<file path="config.mk">
export PLATFORM = ihp-sg13g2
export DESIGN_NAME = adder_seq_ctrl
export DESIGN_NICKNAME = d
export VERILOG_FILES = /design/src/rtl/adder_seq_ctrl.sv
export SDC_FILE = /design/constraint.sdc
export NUM_CORES = 1
export LEC_CHECK = 0
export BUFFER_PORTS_ARGS = -buffer_cell sg13g2_buf_2
export CAP_MARGIN = 20
export CORE_ASPECT_RATIO = 1.25
export CORE_MARGIN = 18
export CORE_UTILIZATION = 55
export DETAILED_ROUTE_END_ITERATION = 6
export GPL_TIMING_DRIVEN = 0
export PLACE_DENSITY = 0.78
export SYNTH_ARGS = -nofsm -noshare
export SYNTH_HDL_FRONTEND = slang
export SYNTH_SLANG_ARGS = --single-unit
</file>
<file path="constraint.sdc">
create_clock -name clk -period 1.1 [get_ports clk]
set_input_delay 0.055 -clock clk [delete_from_list [all_inputs] [get_ports clk]]
set_output_delay 0.055 -clock clk [all_outputs]
set_load 0.005 [all_outputs]
</file>
<file path="src/rtl/adder_seq_ctrl.sv">
// ============================================================================
// Module   : adder_seq_ctrl
// Brief    : Byte-serial NBYTES-wide add/subtract sequencer driving one shared
//            external 8-bit combinational adder, LSB byte first.
// Revision : 1.0 - initial release
// ============================================================================
`default_nettype none

module adder_seq_ctrl #(
    parameter int NBYTES = 4
) (
    input  logic                  clk,
    input  logic                  rst,
    input  logic                  start,
    input  logic                  sub,
    input  logic [8*NBYTES-1:0]   op_a,
    input  logic [8*NBYTES-1:0]   op_b,
    output logic                  busy,
    output logic                  done,
    output logic [8*NBYTES-1:0]   result,
    output logic                  carry_out,
    output logic                  overflow,
    output logic [7:0]            add_a,
    output logic [7:0]            add_b,
    output logic                  add_cin,
    input  logic [7:0]            add_sum,
    input  logic                  add_cout
);

    localparam int c_w    = 8 * NBYTES;
    localparam int c_idxw = (NBYTES > 1) ? $clog2(NBYTES) : 1;
    localparam logic [c_idxw-1:0] c_idx_last = c_idxw'(NBYTES - 1);

    localparam logic [1:0] c_s_idle = 2'd0;
    localparam logic [1:0] c_s_run  = 2'd1;
    localparam logic [1:0] c_s_fin  = 2'd2;

    logic [1:0]        r_state;
    logic [1:0]        w_state_nxt;
    logic [c_idxw-1:0] r_idx;
    logic              r_carry;
    logic [c_w-1:0]    r_a_sh;
    logic [c_w-1:0]    r_b_sh;
    logic              r_sub_sh;
    logic [c_w-1:0]    r_acc;
    logic [c_w-1:0]    r_result;
    logic              r_carry_out;
    logic              r_overflow;
    logic [c_w-1:0]    w_final;
    logic              w_last;

    assign w_last    = (r_idx == c_idx_last);
    assign result    = r_result;
    assign carry_out = r_carry_out;
    assign overflow  = r_overflow;

    always_ff @(posedge clk) begin
        if (rst) begin
            r_state <= c_s_idle;
        end else begin
            r_state <= w_state_nxt;
        end
    end

    always_comb begin
        w_state_nxt = r_state;
        case (r_state)
            c_s_idle: if (start) w_state_nxt = c_s_run;
            c_s_run:  if (w_last) w_state_nxt = c_s_fin;
            c_s_fin:  w_state_nxt = c_s_idle;
            default:  w_state_nxt = c_s_idle;
        endcase
    end

    always_comb begin
        busy    = 1'b0;
        done    = 1'b0;
        add_a   = 8'h00;
        add_b   = 8'h00;
        add_cin = 1'b0;
        case (r_state)
            c_s_run: begin
                busy    = 1'b1;
                add_a   = r_a_sh[8*r_idx +: 8];
                add_b   = r_b_sh[8*r_idx +: 8] ^ {8{r_sub_sh}};
                add_cin = r_carry;
            end
            c_s_fin: begin
                busy = 1'b1;
                done = 1'b1;
            end
            default: ;
        endcase
    end

    // Accumulator with the byte currently on the adder merged in, so the
    // final edge can publish the whole word at once.
    always_comb begin
        w_final = r_acc;
        w_final[8*r_idx +: 8] = add_sum;
    end

    always_ff @(posedge clk) begin
        if (rst) begin
            r_idx       <= '0;
            r_carry     <= 1'b0;
            r_a_sh      <= '0;
            r_b_sh      <= '0;
            r_sub_sh    <= 1'b0;
            r_acc       <= '0;
            r_result    <= '0;
            r_carry_out <= 1'b0;
            r_overflow  <= 1'b0;
        end else begin
            case (r_state)
                c_s_idle: begin
                    if (start) begin
                        r_a_sh   <= op_a;
                        r_b_sh   <= op_b;
                        r_sub_sh <= sub;
                        r_idx    <= '0;
                        r_carry  <= sub;
                    end
                end
                c_s_run: begin
                    r_acc[8*r_idx +: 8] <= add_sum;
                    r_carry             <= add_cout;
                    if (w_last) begin
                        r_idx       <= '0;
                        r_result    <= w_final;
                        r_carry_out <= add_cout;
                        r_overflow  <= (add_a[7] == add_b[7]) && (add_sum[7] != add_a[7]);
                    end else begin
                        r_idx <= r_idx + c_idxw'(1);
                    end
                end
                default: ;
            endcase
        end
    end

endmodule

`default_nettype wire

</file>
==> results of run 1 <==
==> worst paths after layout <==
path | from | slack (ns) | end
max reg2reg | r_idx[0] | -0.10 | result[25]
max | r_idx[1] | -0.26 | add_b[6]
min | op_a[2] | 0.24 | r_a_sh[2]
min reg2reg | result[4] | 0.30 | result[4]
==> stage by stage <==
step	hold slack (ns)	cells	area [um2]	power [mW]	setup WS (ns)
floorplan	0.158	722	11800	7.11	0.137
global placement	0.226	849	13000	7.35	0.0162
detailed placement	0.229	886	13200	7.42	-0.469
CTS	0.222	1025	16700	13.7	-0.258
global route	0.212	1035	17500	14.4	-0.350
finish	0.237	1035	17500	14.0	-0.258
==> where the power goes <==
group          switching (mW)  internal, mW
logic                   0.599         0.725
clock network            1.82          4.30
registers              0.0759          6.52
total                    2.49          11.6
==> logic make-up after synthesis <==
| group | Yosys count | synth area share |
|---|---|---|
| mux | 16 | 0.0560 |
| other cells | 1 | 0.000666 |
| flops | 128 | 0.575 |
| simple gates | 226 | 0.158 |
| compound gates | 129 | 0.113 |
| buf+inv | 87 | 0.0858 |
| xor+xnor | 8 | 0.0107 |
==> registers in the layout (all words and copies together), names as in the netlist <==
signal / count
r_carry: 1
r_b_sh: 32
r_idx: 2
r_state: 2
r_sub_sh: 1
carry_out: 1
r_a_sh: 32
result: 32
r_acc: 24
overflow: 1
==> repair_timing <==
action                     in CTS  in global routing
hold buffers                   76                  0
pin swaps                       3                 55
gates resized for setup        96                 96
hold endpoints to repair       98                  0
setup buffers                  16                 17
cloned                          0                  0
setup endpoints to repair     119                125
==> cell usage in the layout, fill, tap and decap left out, types with 2 or more instances in the layout <==
cell,count
a21oi_1,75
a21oi_2,16
a22oi_1,34
and2_1,8
buf_1,33
buf_16,36
buf_2,142
buf_4,3
buf_8,73
dfrbpq_1,124
dfrbpq_2,4
dlygate4sd3_1,76
inv_1,36
mux4_1,16
nand2_1,158
nand2_2,27
nand2b_1,3
nand2b_2,2
nand3_1,2
nor2_1,8
nor2_2,10
nor3_2,2
o21ai_1,3
or2_1,3
tiehi,128
xnor2_1,8
==> routing by layer <==
layer / wire (um) / global-route usage / vias to the layer above
Metal2: 18400 / 0.357 / 2989
Metal3: 11700 / 0.152 / 432
Metal4: 3390 / 0.0103 / 4
Metal5: 27 / 0 / -
Metal1: - / - / 2846
==> cell type report <==
type | instances | area (um2)
inverters | 37 | 203
multi-input cells | 379 | 3900
clock buffers | 49 | 1500
tie cells | 128 | 929
flip-flops and latches | 128 | 6280
repair buffers | 271 | 3780
plain buffers | 43 | 878
fillers | 466 | 1940
==> tightest hold or removal path, cell delays in order <==
cell and delay [ns]:
dlygate4sd3_1 0.36, buf_2 0.07, nand2_1 0.03, a21oi_1 0.05
==> key figures, run 1 <==
Place
  – Port bufs: between 100 and 150
  – RePlAce Congestion: around 0.56
  – DP HPWL: around 19,000 um

Synthesis
  – Top cell type's share of synthesized area: 0.575
  – Yosys Warn Count: 1
  – Most common cell in the netlist: nand2_1
  – Syn Inst Count: 595
  – FF+latch count, synth: 128
  – Sequential fraction of the synthesis area: 0.575
  – Post-synth top cells: nand2_1 (184), dfrbpq_1 (128), a21oi_1 (91), inv_1 (37), a22oi_1 (34)
  – Area leader, netlist: dfrbpq_1
  – Unique cell type count in the Yosys netlist: 26
  – Synth Cell Area: 10,900 um2
  – Most common flop cell mapped by yosys: dfrbpq_1
  – Main area contributors after synthesis: dfrbpq_1 (58%), nand2_1 (12%), a21oi_1 (7.6%)
  – Syn_area_per_cell: 18.3 um2

STA
  – Slew margin rel.: 0.888
  – Worst Skew: ~0.015 ns
  – RSZ-0062 raised after global routing: true
  – Final setup vio count: 60
  – Min cycle time layout: ~1.4 ns
  – Fmax: ~0.74 GHz
  – Setup TNS: -5.39 ns
  – Period utilisation layout: 1.23
  – Final WS setup: -0.258 ns
  – Actual slew at the worst max-slew pin: roughly 0.28 ns
  – Max-fanout violation count: 1
  – Final max-slew violation count: 0
  – Endpoints failing hold: 0

Worst setup path
  – Critical path data arrival time: approximately 1.3 ns
  – CP max FO: 8
  – CP dominant cell by count: buf_16
  – CP Capture Type: output pin
  – WP data required: about 1.0 ns
  – CP Depth: 8
  – R2R depth: 9
  – CP Launch Type: register
  – Crit path max-delay cell type: dfrbpq_2
  – Worst path max stage delay: about 0.19 ns
  – Crit Path Category: reg -> out
  – CP top delay family: buffers and inverters
  – Critical path buffers and inverters: 5
  – Cells along the critical path: buf_8 > buf_16 > buf_16 > buf_16 > mux4_1 > xnor2_1 > nor2_1 > buf_2

Detailed routing
  – Drc violations: 0
  – Vias per cell: roughly 6.1
  – Wire per inst: 32.4 um
  – Initial DRT Pass Iterations: 5
  – WL final: roughly 34,000 um
  – Routed Antenna Nets: 0
  – Via count: 6,271
  – Detailed Route Iter0 Violations: around 540

Global route
  – Vias in the first global route: 5,731
  – Pin count of the biggest net entering global routing: 17
  – Total grt overflow: 0
  – First-pass GRT wire length: 42,600 um
  – Gr usage total: 0.123
  – Initial antenna violation count: 0

Power and ir drop
  – Leak Pwr: 339 nW
  – Peak VDD IR: 16.0 mV
  – PD cells: 804 nW/um2

Clocking
  – CTS HTree Levels: 5
  – Clk sinks: around 130
  – CTS Buf Count: 49
  – Root buffer cell: buf_8
  – CTS Buffer Depth: 3
  – Clock-pin slew on the worst setup and hold paths: ~0.020 ns
  – CTS tree: built
  – Worst-Skew Late Latency: about 0.37 ns

Worst hold path
  – Hold depth: 4
  – Tightest Hold Check Type: in -> reg

Finish
  – Area grow syn2layout: 60.4%
  – ANT cells: 0
  – Final core occ: 0.900
  – Total Nets Final: 1,114
  – Fraction of layout cells with a size suffix above 1: 0.307

Floorplan
  – Initial Util: 0.561
  – Die height: just under 200 um
  – Chip Width: around 160 um
  – Die area: 31,300 um2
  – Core Area: ~19,000 um2
  – Ports: 130
  – Row count: between 40 and 50
  – # Taps: 0

Status
  – Outcome: complete, but fails checks
  – Failing checks: fanout limit, setup timing

Run
  – Max-Cap Viols: 0
(Power assumes the default switching activity.)
==> run 2, diff against run 1 <==
Settings changed: RECOVER_POWER set to 25.
Clock period 1.1 ns to 1.5 ns, I/O delays scaled along.
==> key figures, run 2 (same netlist as run 1, synthesis figures left out) <==
Clocking
  – CTS Buffer Depth: 3 (unchanged)
  – Post-CTS Setup Repair Bufs: 0 (was 16)
  – Clk sinks: 128 (unchanged)
  – Root buffer cell: buf_8 (unchanged)
  – Worst-Skew Late Latency: 0.36 ns (was 0.37 ns)
  – CTS tree: built (unchanged)
  – CTS HTree Levels: 5 (unchanged)
  – Clock-pin slew on the worst setup and hold paths: 0.02 ns (about the same)
  – CTS Buf Count: 49 (unchanged)

Global route
  – First-pass GRT wire length: 40,700 um (was 42,600 um)
  – Gr usage total: 0.117 (was 0.123)
  – Pin count of the biggest net entering global routing: 17 (unchanged)
  – Initial antenna violation count: 0 (unchanged)
  – Vias in the first global route: 5,570 (was 5,731)
  – Total grt overflow: 0 (unchanged)

STA
  – Slew margin rel.: 0.801 (was 0.888)
  – Fmax: 0.695 GHz
  – Max-fanout violation count: 1 (unchanged)
  – Period utilisation layout: 0.959
  – Final WS setup: 0.0617 ns (was -0.258 ns)
  – RSZ-0062 raised after global routing: false (was true)
  – Final setup vio count: 0 (was 60)
  – Worst Skew: 0.00334 ns (was 0.0152 ns)
  – Min cycle time layout: 1.44 ns
  – Actual slew at the worst max-slew pin: 0.498 ns (was 0.281 ns)
  – Final max-slew violation count: 0 (unchanged)
  – Endpoints failing hold: 0 (unchanged)

Worst setup path
  – CP dominant cell by count: buf_2 (was buf_16)
  – Crit path max-delay cell type: mux4_1 (was dfrbpq_2)
  – Crit Path Category: reg -> out (unchanged)
  – Cells along the critical path: buf_16 > buf_2 > buf_4 > mux4_1 > and2_1 > buf_2 (was buf_8 > buf_16 > buf_16 > buf_16 > mux4_1 > xnor2_1 > nor2_1 > buf_2)
  – WP data required: 1.42 ns (was 1.04 ns)
  – CP Capture Type: output pin (unchanged)
  – Critical path data arrival time: 1.36 ns (was 1.30 ns)
  – CP Launch Type: register (unchanged)
  – CP max FO: 8 (unchanged)
  – Worst path max stage delay: 0.27 ns (was 0.19 ns)

Detailed routing
  – Metal3 wire len: 9840 um (was 11,700 um)
  – Detailed Route Iter0 Violations: 347 (was 539)
  – WL final: 26,700 um (was 33,500 um)
  – Highest metal used: Metal4 (was Metal5)
  – Vias per cell: 5.51 (was 6.06)
  – Via count: 5,557 (was 6,271)
  – Drc violations: 0 (unchanged)
  – Wire per inst: 26.5 um (was 32.4 um)
  – Routed Antenna Nets: 0 (unchanged)
  – Initial DRT Pass Iterations: 4 (was 5)
  – Metal4 routed WL: 1360 um (was 3390 um)
  – Metal2 wire length: 15,500 um (was 18,400 um)

Finish
  – Commonest cells after routing, fill and taps aside: nand2_1 (184), tiehi (128), dfrbpq_1 (126) (was nand2_1 (158), buf_2 (142), tiehi (128))
  – Final core occ: 0.822 (was 0.900)
  – Commonest non-fill, non-tap cell in the layout: nand2_1 (unchanged)
  – Fraction of layout cells with a size suffix above 1: 0.190 (was 0.307)
  – Area grow syn2layout: 46.5% (was 60.4%)
  – ANT cells: 0 (unchanged)
  – Total Nets Final: 1,088 (was 1,114)

Floorplan
  – Chip Width: 162 um (unchanged)
  – Ports: 130 (unchanged)
  – Core Area: 19,400 um2 (unchanged)
  – Die area: 31,300 um2 (unchanged)
  – Initial Util: 0.561 (unchanged)
  – # Taps: 0 (unchanged)
  – Die height: 193 um (unchanged)
  – Row count: 41 (unchanged)

Status
  – Outcome: complete, but fails checks (unchanged)
  – Failing checks: fanout limit (was fanout limit, setup timing)

Power and ir drop
  – Sw frac: 0.166 (was 0.178)
  – Flop pwr share: 0.484 (was 0.470)
  – Peak VDD IR: 23.9 mV (was 16.0 mV)
  – Leak Pwr: 365 nW (was 339 nW)
  – Internal power: 8.32 mW (was 11.6 mW)
  – PD cells: 625 nW/um2 (was 804 nW/um2)
  – Clock power frac: 0.442 (was 0.436)
  – Comb power frac: 0.074 (was 0.094)
  – Sw power: 1.66 mW (was 2.49 mW)

Worst hold path
  – Tightest Hold Check Type: in -> reg (unchanged)

Place
  – RePlAce Congestion: 0.557 (unchanged)
  – DP HPWL: 18,700 um (unchanged)
  – Port bufs: 127 (unchanged)
  – DP Worst Slack: -0.0888 ns (was -0.469 ns)

Run
  – Max-Cap Viols: 0 (unchanged)
## run 2: changes by cell type in the layout (fill, tap and decap cells not counted), moves of 16 or more
cell / before / now
buf_8: 73 / 51
buf_1: 33 / 81
a21oi_2: 16 / 0
buf_16: 36 / 18
a21oi_1: 75 / 91
nand2_2: 27 / 1
buf_2: 142 / 106
nand2_1: 158 / 184
## run 2: layout make-up
type                       count  area [um2]
buffer                        50         722
inverter                      37         201
clock buffer                  49        1500
fill                         684        3450
tie                          128         929
multi-input combinational    379        3680
timing repair buffer         238        2650
sequential                   128        6270
## run 2: layer usage
| layer | GRT usage | vias to the layer above |
|---|---|---|
| Metal5 | 0 | - |
| Metal4 | 0.00544 | 0 |
| Metal3 | 0.149 | 210 |
| Metal2 | 0.338 | 2555 |
| Metal1 | - | 2792 |
## run 2: power groups by stage
stage	registers [mW]	logic, mW	clock network, mW
final	4.83	0.742	4.41
after detailed placement	4.86	0.585	0
after global routing	4.83	0.800	4.62
after floorplan	4.84	0.371	0
after global placement	4.85	0.540	0
after CTS	4.83	0.713	4.42
## run 2: path summary, 6_finish.rpt
| check | slack, ns | to | from | depth (start not counted) |
|---|---|---|---|---|
| setup / recovery | 0.06 | add_a[4] | r_idx[0] | 6 |
| hold / removal | 0.02 | r_acc[8] | rst | 3 |
| hold reg to reg | 0.30 | result[4] | result[4] | 2 |
| setup reg to reg | 0.08 | r_b_sh[26] | r_state[0] | 10 |
## run 2: through the flow
step	instance area (um2)	power, mW	hold slack, ns	setup TNS [ns]	std cells
finish	16000	9.98	0.0161	0	1009
global route	16000	10.3	0.0144	0	1009
CTS	16000	9.96	0.00245	0	1009
detailed placement	13200	5.44	0.249	-0.107	886
global placement	13000	5.39	0.246	0	849
floorplan	11800	5.21	0.178	0	722
## run 2: worst max-delay path, delay by kind of cell (launching register included)
family        cells  cell delay, ns
buf+inv           4            0.44
simple gates      1            0.09
mux               1            0.27
flops             1            0.20
## run 2: what timing repair did
item,CTS,global route
setup endpoints to repair,45,20
hold endpoints to repair,97,0
gates resized for setup,15,7
hold buffers,74,0
==> run 3, diff against run 2 <==
Settings changed: BUFFER_PORTS_ARGS -buffer_cell sg13g2_buf_2 to -buffer_cell sg13g2_buf_4, PLACE_DENSITY 0.78 to 0.82.
==> key figures, run 3 (same netlist as run 1, synthesis figures left out) <==
Clocking
  – CTS Buffer Depth: 3 (unchanged)
  – Clk sinks: 128 (unchanged)
  – CTS tree: built (unchanged)
  – CTS Buf Count: 49 (unchanged)
  – Worst-Skew Late Latency: 0.37 ns (was 0.36 ns)
  – Root buffer cell: buf_8 (unchanged)
  – Clock-pin slew on the worst setup and hold paths: 0.03 ns (was 0.02 ns)
  – CTS HTree Levels: 5 (unchanged)

STA
  – Setup TNS: 0 ns (unchanged)
  – Max-fanout violation count: 1 (unchanged)
  – Endpoints failing hold: 0 (unchanged)
  – Final WS setup: 0.0458 ns (was 0.0617 ns)
  – Period utilisation layout: 0.969 (was 0.959)
  – Actual slew at the worst max-slew pin: 0.289 ns (was 0.498 ns)
  – Slew margin rel.: 0.885 (was 0.801)
  – Worst hold slack: 0.0393 ns (was 0.0161 ns)
  – Final max-slew violation count: 0 (unchanged)
  – Worst Skew: 0.00626 ns (was 0.00334 ns)
  – Fmax: 0.688 GHz (was 0.695 GHz)
  – Final setup vio count: 0 (unchanged)
  – Min cycle time layout: 1.45 ns (was 1.44 ns)

Power and ir drop
  – Leak Pwr: 344 nW (was 365 nW)
  – Peak VDD IR: 14.8 mV (was 23.9 mV)
  – PD cells: 604 nW/um2 (was 625 nW/um2)
  – Total chip power: 10.2 mW (was 9.98 mW)

Finish
  – Final core occ: 0.866 (was 0.822)
  – Fraction of layout cells with a size suffix above 1: 0.198 (was 0.190)
  – Number of fillers in the final layout: 559 (was 684)
  – Total Nets Final: 1,092 (was 1,088)
  – ANT cells: 0 (unchanged)
  – Area grow syn2layout: 54.4% (was 46.5%)
  – Fin area: 16,800 um2 (was 16,000 um2)
  – Commonest non-fill, non-tap cell in the layout: nand2_1 (unchanged)
  – Non-filler cells, final: 1,013 (was 1,009)
  – Commonest cells after routing, fill and taps aside: nand2_1 (184), tiehi (128), dfrbpq_1 (126) (unchanged)

Worst setup path
  – Reg2reg start: r_state[0] (unchanged)
  – R2R depth: 9 (was 10)
  – CP Launch Type: register (unchanged)
  – WP data required: 1.72 ns (was 1.42 ns)
  – Worst Setup SP: r_state[0] (was r_idx[0])
  – Critical path data arrival time: 1.68 ns (was 1.36 ns)
  – Crit Path Category: reg -> reg (was reg -> out)
  – CP Capture Type: register (was output pin)
  – Worst r2r dst: r_b_sh[21] (was r_b_sh[26])
  – CP Capture Point: r_b_sh[21] (was add_a[4])
  – CP max FO: 8 (unchanged)
  – Register-to-register setup slack: 0.05 ns (was 0.08 ns)

Global route
  – Metal4 usage: 0.0271 (was 0.00544)
  – Total grt overflow: 0 (unchanged)
  – GR Util Metal2: 0.379 (was 0.338)
  – Gr usage total: 0.135 (was 0.117)
  – Vias in the first global route: 6,002 (was 5,570)
  – Pin count of the biggest net entering global routing: 17 (unchanged)
  – First-pass GRT wire length: 46,100 um (was 40,700 um)
  – Metal3 usage: 0.164 (was 0.149)
  – GR peak layer: Metal2 (unchanged)
  – Initial antenna violation count: 0 (unchanged)

Worst hold path
  – Tightest Hold Check Type: in -> reg (unchanged)

Floorplan
  – Ports: 130 (unchanged)
  – Die height: 193 um (unchanged)
  – # Taps: 0 (unchanged)
  – Core Area: 19,400 um2 (unchanged)
  – Chip Width: 162 um (unchanged)
  – Die area: 31,300 um2 (unchanged)
  – Initial Util: 0.561 (unchanged)
  – Row count: 41 (unchanged)

Status
  – Failing checks: fanout limit (unchanged)
  – Outcome: complete, but fails checks (unchanged)

Detailed routing
  – WL final: 30,900 um (was 26,700 um)
  – Routed Antenna Nets: 0 (unchanged)
  – Vias per cell: 5.91 (was 5.51)
  – Via count: 5,985 (was 5,557)
  – Wire per inst: 30.5 um (was 26.5 um)
  – Initial DRT Pass Iterations: 5 (was 4)
  – Detailed Route Iter0 Violations: 449 (was 347)
  – Drc violations: 0 (unchanged)

Place
  – Placed inst area: 13,900 um2 (was 13,200 um2)
  – DP Worst Slack: -0.101 ns (was -0.0888 ns)
  – DP HPWL: 18,800 um (was 18,700 um)
  – RePlAce Congestion: 0.542 (was 0.557)
  – Cell count after placement: 886 (unchanged)
  – Port bufs: 127 (unchanged)

Run
  – Max-Cap Viols: 0 (unchanged)
[run 3: routing by layer]
layer / wire length [um] / vias to the layer above
Metal1: - / 2801
Metal2: 16800 / 2788
Metal3: 10900 / 393
Metal4: 3140 / 3
Metal5: 23 / -
[run 3: critical path, cell delays in order, from the launching register on]
cell      delay [ns]
dfrbpq_1        0.18
buf_8           0.09
nor2_2          0.04
nand2_1         0.08
buf_4           0.13
buf_2           0.16
buf_2           0.13
buf_1           0.22
nand2_1         0.15
a21oi_1         0.13
[run 3: final cells by class]
cell class,count,area (um2),area share
plain buffers,50,749,0.0445
multi-input cells,379,3700,0.220
tie cells,128,929,0.0552
clock buffers,49,1500,0.0894
flip-flops and latches,128,6270,0.373
repair buffers,242,3470,0.206
inverters,37,201,0.0120
[run 3: how the worst min path moves through the flow]
| stage | from | endpoint | slack (ns) | cells after the start |
|---|---|---|---|---|
| 6_report | start | r_carry | 0.04 | 4 |
| 5_1_grt | start | r_carry | 0.05 | 4 |
| 4_1_cts | start | r_carry | 0.01 | 4 |
| 3_5_place_dp | op_a[2] | r_a_sh[2] | 0.25 | 3 |
| 3_3_place_gp | op_b[10] | r_b_sh[10] | 0.25 | 3 |
| 2_1_floorplan | add_sum[0] | r_acc[8] | 0.18 | 2 |
[run 3: report_power, final]
group	switching, mW	internal, mW
Clock	1.32	3.15
Sequential	0.0516	4.78
Combinational	0.397	0.447
[run 3: repair_timing]
item | CTS | global route
gates cloned | 0 | 0
setup buffers | 0 | 3
endpoints found under the setup margin | 45 | 52
hold endpoints to repair | 98 | 0
hold buffers | 75 | 0
gates resized for setup | 17 | 15
